`config.mk`:
```
export PLATFORM = ihp-sg13g2
export DESIGN_NAME = antirrebote_dedos
export DESIGN_NICKNAME = d
export VERILOG_FILES = /design/src/rtl/antirrebote_dedos.sv
export SDC_FILE = /design/constraint.sdc
export NUM_CORES = 1
export LEC_CHECK = 0
export ABC_AREA = 1
export BUFFER_PORTS_ARGS = -buffer_cell sg13g2_buf_4
export CAP_MARGIN = 20
export CORE_MARGIN = 20
export CORE_UTILIZATION = 60
export CTS_CLUSTER_SIZE = 7
export DETAILED_ROUTE_END_ITERATION = 7
export PLACE_DENSITY_LB_ADDON = 0.3
export REMOVE_ABC_BUFFERS = 1
export SYNTH_ARGS = -nofsm -noshare
export SYNTH_HDL_FRONTEND = slang
export SYNTH_SLANG_ARGS = --single-unit
```
`constraint.sdc`:
```
create_clock -name clk -period 1.9 [get_ports clk]
set_input_delay 0.19 -clock clk [delete_from_list [all_inputs] [get_ports clk]]
set_output_delay 0.19 -clock clk [all_outputs]
set_load 0.02 [all_outputs]
```
`src/rtl/antirrebote_dedos.sv`:
```
// antirrebote_dedos
//   Debouncer for the four finger sensors. The raw levels are brought into the
//   clk domain through a two-flop synchronizer. The whole 4-bit vector is then
//   debounced as a single value. A new vector reaches entrada only after it has
//   been seen unchanged at the synchronizer output for N_DEB consecutive cycles.
//
// Ports
//   clk        system clock; all state changes on its rising edge
//   rst_n      asynchronous active-low reset
//   dedos_raw  [3:0] raw sensor levels (bit0=A .. bit3=D), asynchronous to clk
//   entrada    [3:0] debounced finger vector, same bit order
//   cambio     one-cycle pulse on the first cycle entrada shows a new value
//   estable    high while no evaluation is pending
module antirrebote_dedos #(
  parameter int N_DEB = 16
) (
  input  logic       clk,
  input  logic       rst_n,
  input  logic [3:0] dedos_raw,
  output logic [3:0] entrada,
  output logic       cambio,
  output logic       estable
);

  localparam logic [15:0] CNT_MAX = 16'(N_DEB - 1);

  typedef enum logic {
    ESTABLE,
    EVALUANDO
  } state_t;

  logic [3:0]  sync1;
  logic [3:0]  sync2;
  logic [3:0]  cand;
  logic [15:0] cnt;
  state_t      state;

  always_ff @(posedge clk or negedge rst_n) begin
    if (!rst_n) begin
      sync1   <= 4'b0000;
      sync2   <= 4'b0000;
      cand    <= 4'b0000;
      cnt     <= 16'd0;
      entrada <= 4'b0000;
      cambio  <= 1'b0;
      state   <= ESTABLE;
    end else begin
      sync1  <= dedos_raw;
      sync2  <= sync1;
      cambio <= 1'b0;
      if (sync2 != cand) begin
        // Any difference from the candidate restarts the stability window,
        // whether or not an evaluation was already running.
        cand  <= sync2;
        cnt   <= 16'd0;
        state <= EVALUANDO;
      end else if (state == EVALUANDO) begin
        if (cnt == CNT_MAX) begin
          // Candidate survived the full window. A bounce that returned to the
          // current value completes silently with no pulse.
          entrada <= cand;
          cambio  <= (cand != entrada);
          cnt     <= 16'd0;
          state   <= ESTABLE;
        end else begin
          cnt <= cnt + 16'd1;
        end
      end
    end
  end

  assign estable = (state == ESTABLE);

endmodule

```
`ihp-sg13g2_excerpts/config.mk`:
```
# From ihp-sg13g2/config.mk (excerpt)
# The design's config.mk overrides what is set with ?=.
export DONT_USE_CELLS += \
sg13g2_lgcp_1 \
sg13g2_sighold \
sg13g2_slgcp_1 \
sg13g2_dfrbp_2
export IO_PLACER_V ?= Metal2
export IO_PLACER_H ?= Metal3
export MIN_ROUTING_LAYER    ?= Metal2
export MAX_ROUTING_LAYER    ?= Metal5
```
`ihp-sg13g2_excerpts/tech.lef`:
```
# From ihp-sg13g2/lef/sg13g2_tech.lef (excerpt)
LAYER Metal2
  TYPE ROUTING ;
  DIRECTION VERTICAL ;
  PITCH 0.48 ;
  WIDTH 0.20 ;
END Metal2
LAYER Metal3
  TYPE ROUTING ;
  DIRECTION HORIZONTAL ;
  PITCH 0.42 ;
  WIDTH 0.20 ;
END Metal3
LAYER Metal4
  TYPE ROUTING ;
  DIRECTION VERTICAL ;
  PITCH 0.48 ;
  WIDTH 0.20 ;
END Metal4
LAYER Metal5
  TYPE ROUTING ;
  DIRECTION HORIZONTAL ;
  PITCH 0.42 ;
  WIDTH 0.20 ;
END Metal5
# From ihp-sg13g2/lef/sg13g2_stdcell.lef (excerpt)
SITE CoreSite
  CLASS CORE ;
  SIZE 0.48 BY 3.78 ;
END CoreSite
```
`ihp-sg13g2_excerpts/setRC.tcl`:
```
# From ihp-sg13g2/setRC.tcl (excerpt)
# Resistance in kohm and capacitance in pF, per um of wire. Final timing uses extracted values instead.
set_layer_rc -layer Metal2 -resistance 2.53519E-03 -capacitance 1.69121E-04
set_layer_rc -layer Metal3 -resistance 1.54329E-03 -capacitance 1.82832E-04
set_layer_rc -layer Metal4 -resistance 6.31424E-04 -capacitance 1.66454E-04
set_layer_rc -layer Metal5 -resistance 6.84051E-04 -capacitance 8.57431E-05
set_wire_rc -signal -resistance 2.07259E-03 -capacitance 1.73072E-04
set_wire_rc -clock -resistance 2.48603E-03 -capacitance 1.44812E-04
```
`ihp-sg13g2_excerpts/cells.lib`:
```
/* Excerpt of the cell library that the flow read, with its values unchanged. It holds, for a
   selection of cell families, the type with the most total area after synthesis (run 1). Some cells
   of the worst setup path after layout (run 1) are included. Delay tables are given for some arcs
   of that path, cut to the rows and columns near its slews and loads. Where several tables fit an
   arc's edges, the slowest sets its delay; tables that set no delay on this path are left out.
   Other cells, attributes and tables are omitted. */
/* ihp-sg13g2/lib/sg13g2_stdcell_typ_1p20V_25C.lib */
library (sg13g2_stdcell_typ_1p20V_25C) {
  delay_model : table_lookup;
  capacitive_load_unit (1,pf);
  leakage_power_unit : "1pW";
  time_unit : "1ns";
  voltage_unit : "1V";
  nom_temperature : 25;
  nom_voltage : 1.2;
  operating_conditions (sg13g2_stdcell_typ_1p20V_25C) {
    process : 1;
    temperature : 25;
    voltage : 1.2;
  }
  lu_table_template (TIMING_DELAY_7x7ds1) {
    variable_1 : input_net_transition;
    variable_2 : total_output_net_capacitance;
  }
  cell (sg13g2_dfrbpq_1) {
    area : 48.9888;
    cell_leakage_power : 510.516;
    pin (Q) {
      direction : "output";
      function : "IQ";
      timing () {
        related_pin : "CLK";
        timing_sense : non_unate;
        timing_type : rising_edge;
        cell_rise (TIMING_DELAY_7x7ds1) {
          index_1 ("0.0186, 0.0966");
          index_2 ("0.001, 0.0234");
          values ( \
            "0.156312, 0.221556", \
            "0.193883, 0.259702" \
          );
        }
      }
    }
    pin (CLK) {
      direction : "input";
      capacitance : 0.00276968;
      rise_capacitance : 0.00296935;
      fall_capacitance : 0.00253673;
    }
    pin (D) {
      direction : "input";
      capacitance : 0.00141962;
      rise_capacitance : 0.00140953;
      fall_capacitance : 0.00142972;
    }
    pin (RESET_B) {
      direction : "input";
      capacitance : 0.00508666;
      rise_capacitance : 0.00509659;
      fall_capacitance : 0.00507838;
    }
    ff (IQ,IQN) {
      clear : "RESET_B'";
      clocked_on : "CLK";
      next_state : "D";
    }
  }
  cell (sg13g2_inv_1) {
    area : 5.4432;
    cell_leakage_power : 63.0032;
    pin (Y) {
      direction : "output";
      function : "!(A)";
      timing () {
        related_pin : "A";
        timing_sense : negative_unate;
        timing_type : combinational;
        cell_rise (TIMING_DELAY_7x7ds1) {
          index_1 ("0.0966, 0.174, 0.3294, 0.6408");
          index_2 ("0.001, 0.0234, 0.039, 0.0648");
          values ( \
            "0.0398334, 0.127379, 0.172342, 0.243951", \
            "0.0494593, 0.16103, 0.211237, 0.285953", \
            "0.06145, 0.213087, 0.276414, 0.363301", \
            "0.0755205, 0.288689, 0.374069, 0.487653" \
          );
        }
      }
    }
    pin (A) {
      direction : "input";
      capacitance : 0.00286745;
      rise_capacitance : 0.0029192;
      fall_capacitance : 0.00281571;
    }
  }
  cell (sg13g2_mux2_1) {
    area : 18.144;
    pin (X) {
      direction : "output";
      function : "(!S*A0)+(S*A1)";
      timing () {
        related_pin : "S";
        timing_sense : negative_unate;
        timing_type : combinational;
        when : "(A0 * !A1)";
        cell_rise (TIMING_DELAY_7x7ds1) {
          index_1 ("0.0966, 0.174");
          index_2 ("0.001, 0.0234");
          values ( \
            "0.148863, 0.218209", \
            "0.169573, 0.238893" \
          );
        }
      }
    }
    pin (A0) {
      direction : "input";
      capacitance : 0.00278055;
      rise_capacitance : 0.00282301;
      fall_capacitance : 0.00273808;
    }
    pin (A1) {
      direction : "input";
      capacitance : 0.00288461;
      rise_capacitance : 0.0029269;
      fall_capacitance : 0.00284232;
    }
    pin (S) {
      direction : "input";
      capacitance : 0.00505031;
      rise_capacitance : 0.00509659;
      fall_capacitance : 0.00500403;
    }
  }
  cell (sg13g2_nand2b_2) {
    area : 14.5152;
    pin (Y) {
      direction : "output";
      function : "!(!A_N*B)";
      timing () {
        related_pin : "A_N";
        timing_sense : positive_unate;
        timing_type : combinational;
        cell_fall (TIMING_DELAY_7x7ds1) {
          index_1 ("0.0186, 0.0966, 0.174");
          index_2 ("0.001, 0.0468");
          values ( \
            "0.0842136, 0.188233", \
            "0.122387, 0.226631", \
            "0.148539, 0.254066" \
          );
        }
      }
    }
    pin (A_N) {
      direction : "input";
      capacitance : 0.00219968;
      rise_capacitance : 0.00223209;
      fall_capacitance : 0.00216728;
    }
    pin (B) {
      direction : "input";
      capacitance : 0.00561566;
      rise_capacitance : 0.00570838;
      fall_capacitance : 0.00552294;
    }
  }
  cell (sg13g2_nor2_1) {
    area : 7.2576;
    cell_leakage_power : 82.9235;
    pin (Y) {
      direction : "output";
      function : "!(A+B)";
    }
    pin (A) {
      direction : "input";
      capacitance : 0.00304068;
      rise_capacitance : 0.00301218;
      fall_capacitance : 0.00306918;
    }
    pin (B) {
      direction : "input";
      capacitance : 0.00291906;
      rise_capacitance : 0.00299277;
      fall_capacitance : 0.00284534;
    }
  }
  cell (sg13g2_nor2b_1) {
    area : 9.072;
    pin (Y) {
      direction : "output";
      function : "!(A+!B_N)";
      timing () {
        related_pin : "B_N";
        timing_sense : positive_unate;
        timing_type : combinational;
        cell_rise (TIMING_DELAY_7x7ds1) {
          index_1 ("0.0186, 0.0966, 0.174");
          index_2 ("0.001, 0.0234, 0.039");
          values ( \
            "0.0718906, 0.203199, 0.292994", \
            "0.105429, 0.236985, 0.327056", \
            "0.126989, 0.258726, 0.348764" \
          );
        }
      }
    }
    pin (A) {
      direction : "input";
      capacitance : 0.00292348;
      rise_capacitance : 0.00299738;
      fall_capacitance : 0.00284958;
    }
    pin (B_N) {
      direction : "input";
      capacitance : 0.00226593;
      rise_capacitance : 0.00229613;
      fall_capacitance : 0.00223574;
    }
  }
  cell (sg13g2_xnor2_1) {
    area : 14.5152;
    pin (Y) {
      direction : "output";
      function : "!(A^B)";
      timing () {
        related_pin : "A";
        timing_sense : positive_unate;
        timing_type : combinational;
        when : "B";
        cell_rise (TIMING_DELAY_7x7ds1) {
          index_1 ("0.0186, 0.0966");
          index_2 ("0.001, 0.0234");
          values ( \
            "0.0729248, 0.140903", \
            "0.10391, 0.172873" \
          );
        }
      }
    }
    pin (A) {
      direction : "input";
      capacitance : 0.00562179;
      rise_capacitance : 0.00565498;
      fall_capacitance : 0.0055886;
    }
    pin (B) {
      direction : "input";
      capacitance : 0.00508831;
      rise_capacitance : 0.00510961;
      fall_capacitance : 0.00506701;
    }
  }
}
```
# == The excerpt's cells in the synthesized netlist (run 1) ==
# synth_cells_by_type
cell,count,total_area_um2
dfrbpq_1,34,1665.6
nor2_1,19,137.9
inv_1,18,98.0
mux2_1,4,72.6
xnor2_1,4,58.1
nor2b_1,2,18.1
nand2b_2,1,14.5
other types (16),56,544.3
all cells,138,2609.1

# == Slew, load and delay along the final worst setup path (run 1) ==
# Loads are pin plus wire capacitance. Wire resistance can move a delay away from a plain table lookup.
# layout_launch
path_type,register -> register
launch_clock_arrival_ns,0.2314
# layout_path_arcs
cell,arc,edges,input_wire_delay_ns,input_transition_ns,fanout,load_pF,arc_delay_ns,out_arrival_ns
dfrbpq_1,CLK to Q,rise to rise,0.0000,0.0574,3,0.0194,0.2287,0.4601
xnor2_1,A to Y,rise to rise,0.0002,0.0863,1,0.0030,0.1060,0.5663
nor2b_1,B_N to Y,rise to rise,0.0000,0.0601,1,0.0054,0.1154,0.6817
nand3_1,A to Y,rise to fall,0.0000,0.0652,7,0.0290,0.2356,0.9173
inv_1,A to Y,fall to rise,0.0003,0.2540,5,0.0263,0.1982,1.1158
nand2_1,A to Y,rise to fall,0.0002,0.1546,2,0.0099,0.1138,1.2299
nand2b_2,A_N to Y,fall to fall,0.0001,0.0876,5,0.0302,0.1841,1.4141
mux2_1,S to X,fall to rise,0.0006,0.1075,1,0.0050,0.1640,1.5786
# layout_path_end
arrival_time_ns,1.5787
t_required_ns,2.0111
setup_slack_ns,0.4324

==> run metrics, run 1 <==
vias in the first global route=1011; setup violators final=0; Synth Cell Area=2610 um^2; hpwl dp=2580 um; die height=106 um; Fmax=681 MHz; Syn Area/Cell=18.9 um^2; cts hold-fix bufs=0; MaxCap Viol Count=0; P_leak=83.9 nW; Hold EP=sync1[3]$_DFF_PN0_; Metal2 WL=1800 um; max_slew headroom=0.899; Min-Delay Path Depth=1; FF+latch area=1670 um^2; Hold Worst Slack=34.6 ps; synthesis-to-finish area growth=10.5%; global-route wire length before repair=5940 um; main combinational cell family by area after synthesis=simple AND/OR/NAND/NOR gates; Worst Path Required=2010 ps; post-CTS sizing=0; well-tap cell count=0; Power Dens Cells=446 nW/um^2; n_diodes=0; mux cell area share after synthesis=0.0278; gpl congestion=0.483; Reg2Reg Capture Point=entrada[3]$_DFFE_PN0P_; status=completed; routed length on Metal4=22 um; cell-internal power=1.09 mW; Pwr Total=1.29 mW; Post-CTS Setup Inserts=0; worst reg2reg path startpoint=cand[1]$_DFFE_PN0P_; Reg clk slew, reported paths=60 ps; # rows=16; RSZ-0062 raised after global routing=false; worst min path class=input port to register; Critical Path Source Type=register; area fraction in and, or, nand and nor cells after synthesis=0.209; grt ovf=0; VDD IR max=0.00311 V; Combinational Power Share=0.031; Core ar.=3980 um^2; TritonCTS Buffers=9; root cell of the clock tree=buf_2; power share of the clock group=0.204; Least-Margin Pin Slew=254 ps; post-synthesis compound-gate area fraction=0.0285; clock latency on the worst-skew pair=230 ps; fin crit period=1470 ps; share of cells above drive strength 1=0.159; # IOs=12; PortBufs=11; Setup CP Type=register to register; R2R Setup Slk=430 ps; Final Cycle Share=0.772; Psw=0.191 mW; CTS tree=built; ANT nets after route=0; Net Sw Frac=0.149; overall routing resource usage=0.0490; H-tree levels=3; flops & latches, synth=34; Total Neg Setup Slack=0 ps; wirelength, routed=3430 um; DR vias/cell=5.93; Hold Startpoint=dedos_raw[3]; largest net degree at the start of global routing=9; XOR/XNOR Fraction of Synth Area=0.0445; initial antenna violation count=0; routed vias=972; router iterations before antenna repair=4; drt wl/cell=20.9 um; full die area=11200 um^2; Layout Nets=166; Metal3 wire len=1610 um; final hold violation count=0; Crit. End Element=register; Die W=106 um; final clock skew=8.97 ps; Clock Tree Buf Depth=2; max-slew violations=0; Starting Density=0.656; R2R cell count=7; drt drc=0; multi-input combinational cell area=809 um^2; Ys Warns=1; Cells after Synth=138; clk sinks=34; fillers=181; Yosys cell types=23; initial DRC count=58; CP arrival=1580 ps; sequential share of the synthesized area=0.638; Critical Path Fanout Max=7; max-fanout violation count=0; Seq pwr share=0.765
==> through the flow <==
step / area, um^2 / util / std cells / worst slack [ps]
6_report: 2880 / 0.725 / 164 / 432
2_1_floorplan: 2570 / - / 133 / 528
4_1_cts: 2880 / 0.725 / 164 / 439
3_3_place_gp: 2770 / 0.696 / 149 / 515
3_5_place_dp: 2770 / 0.696 / 149 / 473
5_1_grt: 2880 / 0.725 / 164 / 306
==> area by class of cell <==
type                            instances  share of cell area
Timing Repair Buffer                   16              0.0680
Multi-Input combinational cell         81               0.281
Clock buffer                            9              0.0283
Sequential cell                        34               0.578
Inverter                               18              0.0340
Clock inverter                          6              0.0113
==> worst max-delay path, cell delays in order, from the launching register on <==
cell and delay [ps]:
dfrbpq_1 230, xnor2_1 110, nor2b_1 120, nand3_1 240
inv_1 200, nand2_1 110, nand2b_2 180, mux2_1 160
==> power groups by stage <==
stage	clock network (mW)	registers (mW)	logic (mW)
finish	0.262	0.983	0.0404
global route	0.303	0.982	0.0462
CTS	0.271	0.983	0.0405
detailed placement	0	0.998	0.0403
global placement	0	0.998	0.0387
floorplan	0	0.997	0.0206
==> cells in the mapped netlist <==
cell	number	share of area
nor4_1	2	0.0083
nor3_1	13	0.045
and3_1	1	0.0049
nand2_1	10	0.028
nand2b_2	1	0.0056
nor2b_1	2	0.0070
nand4_1	3	0.013
nor3_2	3	0.019
and2_1	1	0.0035
nand3_1	3	0.010
nand2_2	1	0.0042
buf_1	5	0.014
nand2b_1	1	0.0035
nor2_1	19	0.053
o21ai_1	1	0.0035
inv_1	18	0.038
xnor2_1	4	0.022
nor2b_2	1	0.0049
dfrbpq_1	34	0.64
xor2_1	4	0.022
mux2_1	4	0.028
a21oi_1	6	0.021
a22oi_1	1	0.0042
==> registers in the layout (all words and copies together), names as in the netlist <==
| signal | count |
|---|---|
| cnt | 16 |
| entrada | 4 |
| cand | 4 |
| cambio | 1 |
| sync1 | 4 |
| state | 1 |
| sync2 | 4 |
==> kinds of logic after synthesis <==
logic type	Yosys count
flops	34
mux	4
xor+xnor	8
simple gates	61
compound gates	8
buf+inv	23
==> metal layers <==
metal   track usage  share of wire
Metal5            0              0
Metal4            0         0.0064
Metal3       0.0803           0.47
Metal2        0.121           0.52
==> worst max-delay path by stage <==
| stage | from | to | slack [ps] |
|---|---|---|---|
| 5_1_grt | cand[1]$_DFFE_PN0P_ | entrada[3]$_DFFE_PN0P_ | 310 |
| 3_3_place_gp | cand[1]$_DFFE_PN0P_ | entrada[1]$_DFFE_PN0P_ | 520 |
| 4_1_cts | cand[1]$_DFFE_PN0P_ | entrada[3]$_DFFE_PN0P_ | 440 |
| 3_5_place_dp | cand[1]$_DFFE_PN0P_ | entrada[3]$_DFFE_PN0P_ | 470 |
| 2_1_floorplan | cand[1]$_DFFE_PN0P_ | entrada[0]$_DFFE_PN0P_ | 530 |
| 6_report | cand[1]$_DFFE_PN0P_ | entrada[3]$_DFFE_PN0P_ | 430 |
==> placed cells by master, fill, tap and decap left out, drive strengths merged <==
| cell | n |
|---|---|
| a22oi | 1 |
| nor4 | 2 |
| dfrbpq | 34 |
| nand3 | 3 |
| nand2b | 2 |
| nor2 | 19 |
| a21oi | 6 |
| xor2 | 4 |
| buf | 25 |
| nand4 | 3 |
| mux2 | 4 |
| inv | 24 |
| nand2 | 11 |
| and2 | 1 |
| nor3 | 16 |
| xnor2 | 4 |
| o21ai | 1 |
| and3 | 1 |
| nor2b | 3 |
Note: power is estimated with default switching activity, not from simulation.
==> inputs of run 2 (changes only) <==
--- a/config.mk
+++ b/config.mk
@@ -5,11 +5,11 @@
 export SDC_FILE = /design/constraint.sdc
 export NUM_CORES = 1
 export LEC_CHECK = 0
-export ABC_AREA = 1
+export ABC_AREA = 0
 export BUFFER_PORTS_ARGS = -buffer_cell sg13g2_buf_4
 export CAP_MARGIN = 20
 export CORE_MARGIN = 20
-export CORE_UTILIZATION = 60
+export CORE_UTILIZATION = 52
 export CTS_CLUSTER_SIZE = 7
 export DETAILED_ROUTE_END_ITERATION = 7
 export PLACE_DENSITY_LB_ADDON = 0.3
==> constraint.sdc (replaced) <==
create_clock -name clk -period 1.2 [get_ports clk]
set_input_delay 0.12 -clock clk [delete_from_list [all_inputs] [get_ports clk]]
set_output_delay 0.12 -clock clk [all_outputs]
set_load 0.02 [all_outputs]
==> run 2 against run 1 <==
  * Synthesized cell count down 8.7%
  * Highest routed layer unchanged
  * Synthesized area rose by 2.5%
  * Core utilization fell by 9.1 points
  * First-iteration DRC count is 34% lower
  * Clock-buffer cell count did not move
  * Fmax is 30% higher
  * Power up 68%
  * Wire length is 9.3% higher
  * Critical path depth is 3 lower
==> run metrics, run 2 <==
fillers=238; count leader, synth=dfrbpq_1; max-slew violations=0; overall routing resource usage=0.0464; Final Cycle Share=0.943; Yosys cell types=23; initial antenna violation count=0; setup violators final=0; placed cell count=141; synthesis-to-finish area growth=15.3%; # IOs=12; P_leak=129 nW; Critical Path Fanout Max=5; CTS tree=built; Critical Path Source Type=register; vias in the first global route=1008; flops & latches, synth=34; most common cell after layout, fill and taps aside=dfrbpq_1; clock latency on the worst-skew pair=220 ps; Hold Worst Slack=101 ps; ys flop type=dfrbpq_1; root cell of the clock tree=buf_4; Biggest register=cnt; global-route wire length before repair=6060 um; uppermost layer routed=Metal4; final clock skew=4.30 ps; gpl congestion=0.483; final hold violation count=0; multi-input combinational cell area=900 um^2; drt drc=0; wirelength, routed=3740 um; Setup CP Type=register to register; worst min path class=input port to asynchronous set/reset pin; VDD IR max=0.00764 V; routed vias=992; Synth Cell Area=2670 um^2; RSZ-0062 raised after global routing=false; Least-Margin Pin Slew=229 ps; CP arrival=1230 ps; largest net degree at the start of global routing=9; full die area=12500 um^2; hpwl dp=2710 um; Ys Warns=1; Crit. End Element=register; grt ovf=0; Layout Cells excl Fill=161; final instance area=3080 um^2; Clock Tree Buf Depth=2; Yosys top cell by area=dfrbpq_1; DR vias/cell=6.16; top cells by area, synth=dfrbpq_1 (62%), xor2_1 (4.9%), xnor2_1 (4.3%); router iterations before antenna repair=5; Metal2 WL=2130 um; Core ar.=4870 um^2; routed length on Metal4=50 um; Cells after Synth=126; initial DRC count=38; sequential share of the synthesized area=0.623; share of cells above drive strength 1=0.143; Fmax=884 MHz; Layout Nets=163; FF+latch area=1670 um^2; MaxCap Viol Count=0; max reg flops=16; status=completed; synth cell count leaders=dfrbpq_1 (34), nor2_1 (10), nand4_1 (9), xor2_1 (9), xnor2_1 (8); max-fanout violation count=0; PortBufs=11; Syn Area/Cell=21.2 um^2; fin crit period=1130 ps; clk sinks=34; H-tree levels=3; well-tap cell count=0; R2R cell count=4; Metal3 wire len=1560 um; Post-DP Area=2840 um^2; die height=112 um; Power Dens Cells=698 nW/um^2; n_diodes=0; Starting Density=0.550; commonest non-fill, non-tap cells in the layout=dfrbpq_1 (34), buf_4 (21), buf_1 (13); Worst Path Required=1300 ps; top cell type's share of synthesized area=0.623; # rows=18; Reg clk slew, reported paths=40 ps; drt wl/cell=23.2 um; max_slew headroom=0.909; TritonCTS Buffers=9; Die W=112 um; ANT nets after route=0
run 2: cell types whose count changed after synthesis, sizes merged, moves of 6 or more:
cell,delta
nor3,-16
or3,+7
nand2,-7
inv,-14
nand4,+6
nor2,-9
run 2: cell type report:
cell class                 instances  share of cell area
sequential                        34               0.540
multi-input combinational         79               0.292
timing repair buffer              29               0.108
clock buffer                       9              0.0424
clock inverter                     6              0.0106
inverter                           4             0.00706
run 2: logic make-up (layout without fill, tap and decap cells):
| group | count (synthesis) | count (layout) | share of synthesized area |
|---|---|---|---|
| multiplexers | 4 | 4 | 0.0271 |
| XOR/XNOR | 17 | 17 | 0.0923 |
| flip-flops | 34 | 34 | 0.623 |
| buffers and inverters | 13 | 48 | 0.0414 |
| AO/OA/AOI/OAI | 15 | 15 | 0.0536 |
| AND/OR/NAND/NOR | 43 | 43 | 0.163 |
run 2: per-stage QoR:
step                      setup TNS (ps)  power [mW]  setup WS, ps   util
final                                  0        2.15          68.9  0.634
after global routing                   0        2.22          3.52  0.634
after CTS                              0        2.17          51.2  0.631
after detailed placement               0        1.61          71.7  0.584
after global placement                 0        1.60           119  0.584
after floorplan                     -870        1.57          -190      -
run 2: timing repair:
| action | 4_1_cts | 5_1_grt |
|---|---|---|
| hold endpoints to repair | 4 | 0 |
| hold buffers | 4 | 0 |
| resized for setup | 0 | 1 |
| setup buffers | 0 | 1 |
| endpoints found under the setup margin | 0 | 2 |
run 2: critical path, cell delays in order, from the launching register on:
cell and delay [ps]:
dfrbpq_1 220, nor4_1 210, nand4_1 180, or3_2 250, mux2_1 160
run 2: where the power goes:
part	internal [mW]	switching (mW)
clock network	0.289	0.268
registers	1.53	0.00909
logic	0.0276	0.0268
run 2: metal layers:
layer	global-route usage	vias to the layer above
Metal5	0	-
Metal3	0.0701	11
Metal4	0	0
Metal1	-	537
Metal2	0.122	444
run 2: worst paths after layout:
path	from	slack, ps	endpoint
max in group asynchronous	rst_n	810	cnt[10]$_DFFE_PN0P_
min in group clk	sync1[2]$_DFF_PN0_	190	sync2[2]$_DFF_PN0_
worst min register to register	sync1[2]$_DFF_PN0_	190	sync2[2]$_DFF_PN0_
worst max register to register	cnt[8]$_DFFE_PN0P_	70	entrada[0]$_DFFE_PN0P_
worst min-delay path	rst_n	100	cnt[9]$_DFFE_PN0P_
worst max-delay path	cnt[8]$_DFFE_PN0P_	70	entrada[0]$_DFFE_PN0P_
==> inputs of run 3 (changes only) <==
--- a/config.mk
+++ b/config.mk
@@ -12,8 +12,8 @@
 export CORE_UTILIZATION = 52
 export CTS_CLUSTER_SIZE = 7
 export DETAILED_ROUTE_END_ITERATION = 7
-export PLACE_DENSITY_LB_ADDON = 0.3
-export REMOVE_ABC_BUFFERS = 1
+export GPL_TIMING_DRIVEN = 1
+export PLACE_DENSITY = 0.77
 export SYNTH_ARGS = -nofsm -noshare
 export SYNTH_HDL_FRONTEND = slang
 export SYNTH_SLANG_ARGS = --single-unit
==> run 3 against run 2 <==
  * Cell area increased by 1.5%
  * Non-clock buffer count up 5
  * First-iteration DRC count rose by 110%
  * Sequential power hardly changed
  * Register-to-register slack barely moved
  * Power barely moved
  * Via count rose by 2.5%
  * Clock power about the same
  * Worst hold slack better by 5.1 ps
  * Highest routed layer unchanged
==> run metrics, run 3 (same netlist as run 2, synthesis figures left out) <==
H-tree levels=3; setup violators final=0; Critical Path Source Type=register; final setup margin=63.6 ps; global-route wire length before repair=6360 um; worst min path class=input port to asynchronous set/reset pin; clk sinks=34; # IOs=12; MaxCap Viol Count=0; CP arrival=1240 ps; well-tap cell count=0; Core Util, Final=0.644; CTS tree=built; Crit-path slowest cell=or3_1; wirelength, routed=3830 um; final clock skew=4.54 ps; max_slew headroom=0.915; Layout Nets=168; most common cell after layout, fill and taps aside=dfrbpq_1; Fmax=880 MHz; Worst Setup SP=cnt[1]$_DFFE_PN0P_; die height=112 um; Biggest register=cnt; Reg clk slew, reported paths=40 ps; gpl congestion=0.496; crit-path cells=and4_2 -> nand4_1 -> or3_1 -> mux2_1; grt ovf=0; PortBufs=11; Layout Cells excl Fill=166; largest net degree at the start of global routing=9; Pwr Total=2.15 mW; worst reg2reg path startpoint=cnt[1]$_DFFE_PN0P_; max reg flops=16; overall routing resource usage=0.0476; Metal2 WL=2070 um; Setup WS pre-CTS=51.5 ps; Die W=112 um; DR vias/cell=6.13; initial DRC count=79; drt wl/cell=23.1 um; Metal3 wire len=1710 um; Setup CP Type=register to register; vias in the first global route=1039; Final Cycle Share=0.947; hpwl dp=2700 um; crit path buf inv count=0; P_leak=127 nW; drt drc=0; Least-Margin Pin Slew=212 ps; # rows=18; Starting Density=0.550; fin crit period=1140 ps; root cell of the clock tree=buf_4; routed length on Metal4=55 um; Critical Path Fanout Max=5; Clock Tree Buf Depth=2; TritonCTS Buffers=9; Power Dens Cells=688 nW/um^2; synthesis-to-finish area growth=17.1%; Synth Net Count=132; VDD IR max=0.00552 V; max-fanout violation count=0; n_diodes=0; status=completed; Core ar.=4870 um^2; ANT nets after route=0; share of cells above drive strength 1=0.163; final hold violation count=0; placed cell count=144; crit-path leading delay family=simple AND/OR/NAND/NOR gates; router iterations before antenna repair=4; Hold Worst Slack=106 ps; Crit. End Element=register; max-slew violations=0; full die area=12500 um^2; clock latency on the worst-skew pair=220 ps; CP max stage delay=260 ps; initial antenna violation count=0; routed vias=1017; commonest non-fill, non-tap cells in the layout=dfrbpq_1 (30), buf_4 (20), buf_1 (19); Worst Path Required=1300 ps
-- run 3: per-layer routing --
metal | vias up | share of wire | GRT usage
Metal1 | 541 | - | -
Metal2 | 462 | 0.54 | 0.129
Metal3 | 14 | 0.44 | 0.0695
Metal4 | 0 | 0.014 | 0
Metal5 | - | 0 | 0
-- run 3: worst reg2reg max path, delay by kind of cell (launching register included) --
kind             cells  stage delay, ps
AND/OR/NAND/NOR      3             650
flip-flops           1             220
multiplexers         1             160
-- run 3: path summary, 6_finish.rpt --
check	to	slack (ps)	cells past startpoint
hold reg to reg	sync2[0]$_DFF_PN0_	190	0
hold / removal	cand[1]$_DFFE_PN0P_	110	1
max in group asynchronous	entrada[3]$_DFFE_PN0P_	820	2
setup reg to reg	entrada[1]$_DFFE_PN0P_	60	4
setup / recovery	entrada[1]$_DFFE_PN0P_	60	4
min in group clk	sync2[0]$_DFF_PN0_	190	0
-- run 3: where the power goes --
group          total [mW]  internal [mW]  switching (mW)
combinational      0.0554         0.0281          0.0273
sequential           1.54           1.53         0.00908
clock               0.555          0.289           0.266
-- run 3: final cells by class --
cell class | count | area, um^2
Fill cell | 238 | 1730
Sequential cell | 34 | 1670
Multi-Input combinational cell | 79 | 911
Timing Repair Buffer | 34 | 363
Clock buffer | 9 | 131
Clock inverter | 6 | 32.7
Inverter | 4 | 21.8
-- run 3: per-stage QoR --
stage | setup TNS [ps] | area [um^2]
5_1_grt | -131 | 3130
6_report | 0 | 3130
2_1_floorplan | 0 | 2670
4_1_cts | 0 | 3090
3_5_place_dp | 0 | 2860
3_3_place_gp | 0 | 2860
-- run 3: repair_timing --
action                                 4_1_cts  5_1_grt
setup buffers                                0        3
hold buffers                                 4        0
endpoints found under the hold margin        4        0
setup endpoints to repair                    0        6
resized for setup                            0        6
